[src/rtl/reg_file_dumper.sv]
// Debug observation port: walks a wrapping register-file address range through one
// read port and streams {address, data} pairs over valid/ready with a running XOR checksum.
module reg_file_dumper #(
    parameter int AW = 5,
    parameter int DW = 32
) (
    input  logic          clk,
    input  logic          rst,
    input  logic          start,
    input  logic [AW-1:0] first_addr,
    input  logic [AW-1:0] last_addr,
    output logic [AW-1:0] rf_addr,
    input  logic [DW-1:0] rf_data,
    output logic          out_valid,
    input  logic          out_ready,
    output logic [AW-1:0] out_addr,
    output logic [DW-1:0] out_data,
    output logic          busy,
    output logic          done,
    output logic [DW-1:0] checksum
);

    typedef enum logic [1:0] {IDLE, READ, HOLD, DONE} state_t;

    state_t        state;
    state_t        state_nxt;
    logic [AW-1:0] cnt;
    logic [AW-1:0] end_addr;
    logic          accept;

    assign accept = (state == HOLD) && out_ready;

    // NOTE: sequential state uses non-blocking (<=) so every register samples pre-edge values.
    always_ff @(posedge clk) begin
        if (!rst) state <= IDLE;
        else      state <= state_nxt;
    end

    // NOTE: every output gets a default first so no path through the case infers a latch.
    always_comb begin
        state_nxt = state;
        rf_addr   = '0;
        out_valid = 1'b0;
        busy      = 1'b1;
        done      = 1'b0;
        case (state)
            IDLE: begin
                busy = 1'b0;
                if (start) state_nxt = READ;
            end
            READ: begin
                rf_addr   = cnt;
                state_nxt = HOLD;
            end
            HOLD: begin
                out_valid = 1'b1;
                if (out_ready) state_nxt = (cnt == end_addr) ? DONE : READ;
            end
            DONE: begin
                done      = 1'b1;
                state_nxt = IDLE;
            end
            default: state_nxt = IDLE;
        endcase
    end

    // Word is snapshotted in READ, so register-file writes during HOLD do not disturb it.
    always_ff @(posedge clk) begin
        if (!rst) begin
            cnt      <= '0;
            end_addr <= '0;
            out_addr <= '0;
            out_data <= '0;
            checksum <= '0;
        end else begin
            case (state)
                IDLE: begin
                    if (start) begin
                        cnt      <= first_addr;
                        end_addr <= last_addr;
                        checksum <= '0;
                    end
                end
                READ: begin
                    out_addr <= cnt;
                    out_data <= rf_data;
                end
                HOLD: begin
                    if (accept) begin
                        checksum <= checksum ^ out_data;
                        if (cnt != end_addr) cnt <= cnt + AW'(1);
                    end
                end
                default: ;
            endcase
        end
    end

endmodule

[config.mk]
export PLATFORM = asap7
export DESIGN_NAME = reg_file_dumper
export DESIGN_NICKNAME = d
export VERILOG_FILES = /design/src/rtl/reg_file_dumper.sv
export SDC_FILE = /design/constraint.sdc
export NUM_CORES = 1
export LEC_CHECK = 0
export BUFFER_PORTS_ARGS = -buffer_cell BUFx2_ASAP7_75t_R
export CAP_MARGIN = 20
export CORE_MARGIN = 1.2
export CORE_UTILIZATION = 45
export CORNER = BC
export CTS_BUF_LIST = BUFx8_ASAP7_75t_R
export DETAILED_ROUTE_END_ITERATION = 12
export PLACE_DENSITY = 0.72
export SLEW_MARGIN = 15
export SYNTH_ARGS = -nofsm -noshare
export SYNTH_HDL_FRONTEND = slang
export SYNTH_SLANG_ARGS = --single-unit
export TNS_END_PERCENT = 20
[constraint.sdc]
# times in ps, capacitances in fF
create_clock -name clk -period 180 [get_ports clk]
set_input_delay 9 -clock clk [delete_from_list [all_inputs] [get_ports clk]]
set_output_delay 9 -clock clk [all_outputs]
set_load 3 [all_outputs]
---- Yosys cells after proc, flatten, opt, wreduce, memory -nomap -nowiden ----
Cells that the tools add are included.
storage, ports and cells
  register bits after elaboration ......... 81
  input port bits ......................... 46
  output and inout port bits .............. 77
  logic and storage cells ................. 39
cells by class
  $add $sub $neg .......................... 1
  equality and inequality tests ........... 9
  muxes and demuxes ....................... 15
  bitwise logic cells ..................... 1
  reduce and logical (&&, ||, !) cells .... 7
operator list
  kind                   number
  $mux W32               2
  $pmux W32 S2           1
  $xor A32 B32 Y32       1
  $mux W5                4
  $pmux W5 S2            1
  $pmux W2 S4            1
  $mux W2                3
  $ne A2 B2 Y1 const B   3
  $add A5 B1 Y5 const B  1
  $eq A5 B5 Y1           1
  $ne A5 B5 Y1           1
  $eq A2 B2 Y1 const B   2
  $reduce_and A2 Y1      2
  $reduce_and A4 Y1      1
  $mux W1                3
  $reduce_and A3 Y1      1
  $eq A2 B1 Y1 const B   1
  $logic_not A2 Y1       1
  $ne A2 B1 Y1 const B   1
  $reduce_bool A2 Y1     1
  $logic_and A1 B1 Y1    1

---- Depth between registers and ports, before layout ----
Gate-level depths: netlist of run 1.
  word-level depth ........................ 4
  gate-level depth with buffers ........... 7
  depth with buffers taken out ............ 6

---- Least setup slack after synthesis of run 1 ----
No wires, ideal clock.
  path type ............................... reg-to-reg
  from .................................... register state[1]
  to ...................................... register checksum[22]
  library setup time ...................... 15.2 ps
  arrival ................................. 157.2 ps
  data required time ...................... 164.8 ps
  setup slack ............................. 7.6 ps
  cell stages (with the launch flop) ...... 8
  buffers on the path ..................... 2
  clock period less this slack ............ 172.4 ps
  path through ............................ DFFHQNx1 BUFx6f AND2x4 AO21x2 NAND2x2 BUFx6f OR3x1 AND3x2
between the ends
  longest elaborated chain between the ends .. 4
  elaborated cells between the ends (all ways) .. 8
  classes of those cells .................. 3 x eq/ne; 1 x mux; 4 x reduce/logical
RTL lines
  what                                line    text
  start: declaration                  25      state_t state;
  start signal: assignment            36      else state <= state_nxt;
  $eq A2 B2 Y1                        31, 76
  $logic_and A1 B1 Y1                 31      assign accept = (state == HOLD) && out_ready;
  $ne A2 B2 Y1 (no source line)       n/a
  $reduce_and A3 Y1 (no source line)  n/a
  end signal: assignment              90      checksum <= checksum ^ out_data;
  end: declaration                    20      output logic [DW-1:0] checksum
Parallel ways exist; a longest one is shown, timed or not.
A chain may end at the register's enable or synchronous reset.

---- Final worst setup path of run 1 ----
  from .................................... register state[1]
  to ...................................... register cnt[0]
between the ends
  longest elaborated chain between the ends .. 4
  elaborated cells between the ends (all ways) .. 9
  classes of those cells .................. 4 x eq/ne; 1 x mux; 4 x reduce/logical
RTL lines
  what                                line    text
  $eq A2 B2 Y1                        31, 76
  $logic_and A1 B1 Y1                 31
  $ne A2 B2 Y1 (no source line)       n/a
  $reduce_and A4 Y1 (no source line)  n/a
  end signal: assignment              79      cnt <= first_addr;
  end signal: assignment              91      if (cnt != end_addr) cnt <= cnt + AW'(1);
  end: declaration                    27      logic [AW-1:0] cnt;
Parallel ways exist; a longest one is shown, timed or not.

==> results of run 1 <==
==> through the flow <==
step	hold WS [ps]	power, mW
after floorplan	11.6	1.12
after global placement	31.4	1.23
after detailed placement	31.5	1.23
after CTS	0.0222	1.74
after global routing	0.0949	1.80
final	1.63	1.75
==> path summary, 6_finish.rpt <==
path	from	to	slack [ps]
worst max-delay path	state[1]	cnt[0]	2
worst min-delay path	rf_data[15]	out_data[15]	2
worst max register to register	state[1]	cnt[0]	2
worst min register to register	out_data[0]	checksum[0]	54
==> what timing repair did <==
action	4_1_cts	5_1_grt
resized for setup	4	6
endpoints found under the setup margin	5	24
endpoints found under the hold margin	39	17
hold buffers	46	17
setup buffers	0	1
pin swaps	0	11
==> state kept, by name, summed over array words and instances, names as in the netlist <==
name and flops:
checksum 32, out_data 32, cnt 5, end_addr 5
out_addr 5, state 2
==> synthesized netlist by cell type (all sizes together) (2+ instances only) <==
master / n / area, sq um
OR3: 38 / 3.32
XNOR2: 4 / 0.642
AND3: 41 / 4.01
OA211: 39 / 4.55
AND2: 8 / 0.816
NAND2: 12 / 1.17
INV: 78 / 3.48
BUF: 29 / 2.57
DFFHQN: 81 / 23.6
NOR2: 3 / 0.262
OA21: 2 / 0.204
AO33: 2 / 0.292
AO21: 76 / 6.66
==> cell usage in the layout, fill, tap and decap left out, types with 2 or more instances in the layout <==
| cell | instances |
|---|---|
| BUFx8 | 10 |
| INVx1 | 77 |
| OA211x2 | 39 |
| BUFx6f | 7 |
| BUFx12f | 2 |
| INVx2 | 2 |
| AND3x2 | 29 |
| BUFx2 | 183 |
| INVx3 | 4 |
| DFFHQNx2 | 2 |
| AND2x4 | 2 |
| AO33x2 | 2 |
| AND3x1 | 12 |
| BUFx3 | 18 |
| NAND2x1 | 10 |
| AND2x2 | 6 |
| NOR2x1 | 3 |
| NAND2x2 | 2 |
| AO21x1 | 75 |
| OR3x1 | 37 |
| DFFHQNx1 | 79 |
| XNOR2x2 | 4 |
| OA21x2 | 2 |
==> final cells by class <==
class | instances | area [sq um]
clock buffers | 10 | 1.75
flip-flops and latches | 81 | 23.6
fillers | 588 | 42.0
repair buffers | 210 | 16.5
inverters | 78 | 3.48
well taps | 78 | 2.27
multi-input cells | 234 | 23.2
clock inverters | 5 | 0.292
==> per-layer routing <==
metal  global-route usage [%]  up-vias  wire length (um)
M1                          -     1803                 -
M2                       18.4     2373               478
M3                       18.1      324               631
M4                       2.94       74               128
M5                       3.46        0                65
M6                          0        0                 0
M7                          0        -                 0
==> cells by family (layout without fill, tap and decap cells) <==
logic type	Yosys count	after routing
flops	81	81
compound gates	123	123
buf+inv	107	303
simple gates	106	106
xor+xnor	5	5
==> worst register-to-register path, stage by stage, from the launching register on <==
cell      delay [ps]
DFFHQNx2          55
BUFx3             24
OR3x1             25
OR3x2             30
AO21x1            17
OA211x2           25
==> power groups by stage <==
stage	clock [mW]	combinational (mW)	sequential (mW)
floorplan	0	0.323	0.801
detailed placement	0	0.429	0.804
CTS	0.502	0.453	0.784
global route	0.525	0.486	0.786
finish	0.499	0.467	0.784
global placement	0	0.426	0.803
==> impl_results.md, run 1 <==
* Largest net degree at the start of global routing at 39
* Syn avg cell area at ~0.13 sq um
* Seq/Total Area, Yosys at approximately 45%
* Total gr overflow at 0
* Die height at 13.2 um
* Worst-path cell chain: BUFx3 > OR3x1 > OR3x2 > AO21x1 > OA211x2
* Fmax at around 5600 MHz
* Hpwl dp at slightly above 900 um
* Final nets at 660
* Worst setup slack after layout at between 1.5 and 2 ps
* Pwr/cell area at ~25000 nW/um^2
* Finished Layout Cells at about 700
* I/O Pins at roughly 120
* Switching power at just under 0.5 mW
* WHS Path Cells at 3
* Full die area at 175 sq um
* Vias per cell at roughly 6.6
* Syn nets at about 470
* WP data required at ~220 ps
* Share of cells above drive strength 1 at between 50% and 60%
* Sw frac at between 20% and 30%
* Clk pwr share at 28.5%
* CP max FO at 6
* Adder-cell share of the synthesized area at 0%
* Crit path launch type: flip-flop
* LEAKAGE at approximately 47 nW
* Status: completed
* Simple-gate area share of the yosys netlist at 19.0%
* Global Route Usage Sum at between 8 and 9%
* Clock skew at 2.68 ps
* ANT cells at 0
* Placer's final routability congestion estimate at roughly 0.51
* Reg power frac at ~45%
* Yosys warns at 1
* Cells after DPL at approximately 620
* Setup-failing EPs final at 0
* Post-synth cell types at 31
* Crit. path cell count at 5
* Combinational Power Share at a little over a quarter
* Slew @ Worst Pin at 43.6 ps
* CTS tree: done
* Number of global-route vias before repair at ~4300
* Post-route cell area at around 70 sq um
* Min Tclk post-route at 178 ps
* Place WS at -5.29 ps
* Max Slew Vio Count at 0
* Data arrival, critical path at 216 ps
* Num CTS Buffers at 9
* Setup tns final at 0 ps
* Most frequently used flop master after synthesis: DFFHQNx1
* Cell Area, Synth at between 50 and 60 sq um
* Die width at 13.2 um
* Post-DP Area at about 64 sq um
* XOR/XNOR Fraction of Synth Area at 1.52%
* Skew-Pair Late Insertion Delay at between 40 and 50 ps
* Iter 0 DRT Violations at 119
* Floorplan core area at about 110 sq um
* Cell Int Power at roughly 1.3 mW
* Area growth syn-to-layout at 34.5%
* Max H-tree Level at 3
* CP bufs+invs at 1
* DR vias at about 4600
* Slowest cell on the critical path: DFFHQNx2
* Hold Fails Final Rpt at 0
* DRC Markers at 0
* Yosys reg bits at 81
* Max VDD drop at 9.85 mV
* Post-synthesis cell count at between 400 and 500
* RSZ-0062 raised after global routing: yes
* Worst min path class: in2reg
* Complex-gate fraction of the synthesized area at about a quarter
* FP Rows at 39
* Worst path top cell family by delay: simple AND/OR/NAND/NOR gates
* Global-route wire length before repair at 2040 um
* Antenna Nets Post-Route at 0
* Starting Density at 46.7%
* CP peak stage delay at 55 ps
* Worst reg-to-reg path cell count at 5
* Drt wl/cell at 1.87 um
* Crit end category: flip-flop
* Async S/R FF share, synth at 0%
* Buffer levels on the longest clock path at 2
* Worst-path clk slew at 12 ps
* Final core utilization at a little over three fifths
* Clock root buffer: BUFx8
* Clock sinks at 81
* Fin crit share at 99.0%
* Rel. slew slack at a little under nine tenths
* Port Buf Inserts at 122
* Max cap viols at 0
* Largest family of logic cells by synthesized area: compound AO/OA/AOI/OAI gates
* TritonRoute pass-1 iters at 3
* Crit path kind: reg2reg
* Drt total wl at 1300 um
Power figures use the tool's default switching activity.
==> inputs of run 2 (changes only) <==
--- a/config.mk
+++ b/config.mk
@@ -13,6 +13,7 @@
 export CTS_BUF_LIST = BUFx8_ASAP7_75t_R
 export DETAILED_ROUTE_END_ITERATION = 12
 export PLACE_DENSITY = 0.72
+export REMOVE_ABC_BUFFERS = 1
 export SLEW_MARGIN = 15
 export SYNTH_ARGS = -nofsm -noshare
 export SYNTH_HDL_FRONTEND = slang
==> impl_results.md, run 2 (synthesized netlist as in run 1, its figures left out) <==
* Status: completed
* Max VDD drop at 10.6 mV
* Reg-to-reg endpoint: checksum[2]
* Die width at 13.2 um
* Data arrival, critical path at around 210 ps
* Clk pwr share at approximately 30%
* Port Buf Inserts at 122
* RSZ-0062 raised after global routing: yes
* Die height at approximately 13 um
* FF-to-FF setup slack at ~2.2 ps
* Slew @ Worst Pin at between 50 and 60 ps
* FP Rows at 39
* Hold Startpoint: rf_data[23]
* Clock sinks at between 80 and 90
* Max H-tree Level at 3
* Cell Int Power at between 1 and 1.5 mW
* WP data required at between 200 and 250 ps
* Setup crit start: state[1]
* Min Tclk post-route at 178 ps
* Commonest non-fill, non-tap cell in the layout: BUFx2
* Buffer levels on the longest clock path at 2
* Worst min path class: in2reg
* TritonRoute pass-1 iters at 4
* Iter 0 DRT Violations at 115
* Slowest cell on the critical path: DFFHQNx1
* Crit end category: flip-flop
* Floorplan core area at 113 sq um
* ANT cells at 0
* Global-route wire length before repair at between 2000 and 2500 um
* Final core utilization at between 60 and 70%
* Global Route Usage Sum at between 8 and 9%
* Vias per cell at approximately 6.6
* Num CTS Buffers at 9
* Skew-Pair Late Insertion Delay at slightly above 40 ps
* Full die area at between 150 and 200 sq um
* Combinational Power Share at 26.7%
* Crit path kind: reg2reg
* Area growth syn-to-layout at 36.2%
* Max cap viols at 0
* Setup tns final at 0 ps
* Pwr/cell area at 24800 nW/um^2
* Fin crit share at roughly 100%
* CP peak stage delay at 46 ps
* Max Slew Vio Count at 0
* GRT Max-Usage Layer: M2
* Clock skew at 2.72 ps
* Drt total wl at between 1000 and 1500 um
* Rel. slew slack at a little over four fifths
* Switching power at 0.503 mW
* Grt M3 use at between 10% and 20%
* Worst R2R Start: state[1]
* LEAKAGE at ~48 nW
* M2 usage at a little over a fifth
* CP max FO at 8
* Fmax at around 5600 MHz
* CP Capture Point: checksum[2]
* Worst-path cell chain: BUFx6f > INVx4 > AO21x2 > NAND2x2 > BUFx6f > OR3x1 > AND3x2
* Hpwl dp at approximately 920 um
* Antenna Nets Post-Route at 0
* Fillers at approximately 620
* Reg power frac at 43.8%
* Crit path launch type: flip-flop
* Sw frac at roughly 28%
* Placer's final routability congestion estimate at 0.524
* Most frequent cells in the layout: BUFx2 (187), DFFHQNx1 (81), INVx1 (78)
* Clock root buffer: BUFx8
* Setup-failing EPs final at 0
* Worst hold margin at ~1.4 ps
* DR vias at approximately 4700
* DRC Markers at 0
* Starting Density at 46.7%
* Largest net degree at the start of global routing at 35
* Number of global-route vias before repair at 4304
* Hold Fails Final Rpt at 0
* Final nets at 667
* Total gr overflow at 0
* Worst reg-to-reg path cell count at 7
* Drt wl/cell at 1.89 um
* CTS tree: done
* Worst-path clk slew at around 13 ps
* Share of cells above drive strength 1 at 51.9%
* M4 Use GR at about 2.8%
* Top flop regs: checksum (32), out_data (32)
* Most used cell, CP: BUFx6f
* I/O Pins at roughly 120
[run 2: worst min-delay path by stage]
stage / slack (ps) / endpoint / depth (start not counted)
2_1_floorplan: 9 / state[1] / 1
5_1_grt: 0.06 / out_data[15] / 3
3_3_place_gp: 31 / state[0] / 2
6_report: 1 / out_data[23] / 3
3_5_place_dp: 31 / state[0] / 2
4_1_cts: 0.006 / out_data[0] / 3
[run 2: stage by stage]
| stage | worst slack, ps | std cells | total power, mW | cell area, sq um |
|---|---|---|---|---|
| global placement | -4.08 | 617 | 1.23 | 63.9 |
| CTS | 0.575 | 687 | 1.77 | 70.2 |
| floorplan | -103 | 393 | 1.09 | 50.3 |
| finish | 2.16 | 704 | 1.78 | 72.0 |
| global route | -2.90 | 704 | 1.83 | 72.0 |
| detailed placement | -6.95 | 617 | 1.23 | 63.9 |
[run 2: layer usage]
metal  vias up  routed length (um)
M1        1819                   -
M2        2454                 541
M3         313                 608
M4          65                 134
M5           0                  47
M6           0                   0
M7           -                   0
[run 2: worst max-delay path: cells and delay by family, from the launching register on]
kind	cells	cell delay [ps]
and+or+nand+nor	3	54
AOI/OAI and AO/OA	1	24
DFF	1	46
buffers and inverters	3	43
[run 2: final cells by class]
| cell class | instances | area (sq um) | share of cell area (%) |
|---|---|---|---|
| clock buffers | 11 | 1.92 | 2.67 |
| clock inverters | 5 | 0.277 | 0.385 |
| inverters | 78 | 3.50 | 4.86 |
| multi-input cells | 235 | 23.5 | 32.7 |
| flip-flops and latches | 81 | 23.6 | 32.8 |
| well taps | 78 | 2.27 | 3.16 |
| repair buffers | 216 | 16.9 | 23.4 |
[run 2: timing repair]
action | in CTS | in global routing
pin swaps | 0 | 31
setup endpoints to repair | 19 | 37
setup buffers | 0 | 3
gates cloned | 0 | 3
endpoints found under the hold margin | 40 | 11
hold buffers | 54 | 11
resized for setup | 4 | 13
[run 2: power groups by stage]
| stage | combinational [mW] | sequential, mW | clock (mW) |
|---|---|---|---|
| after detailed placement | 0.426 | 0.803 | 0 |
| final | 0.477 | 0.781 | 0.526 |
| after CTS | 0.456 | 0.782 | 0.531 |
| after global routing | 0.498 | 0.784 | 0.552 |
| after floorplan | 0.277 | 0.812 | 0 |
| after global placement | 0.423 | 0.802 | 0 |
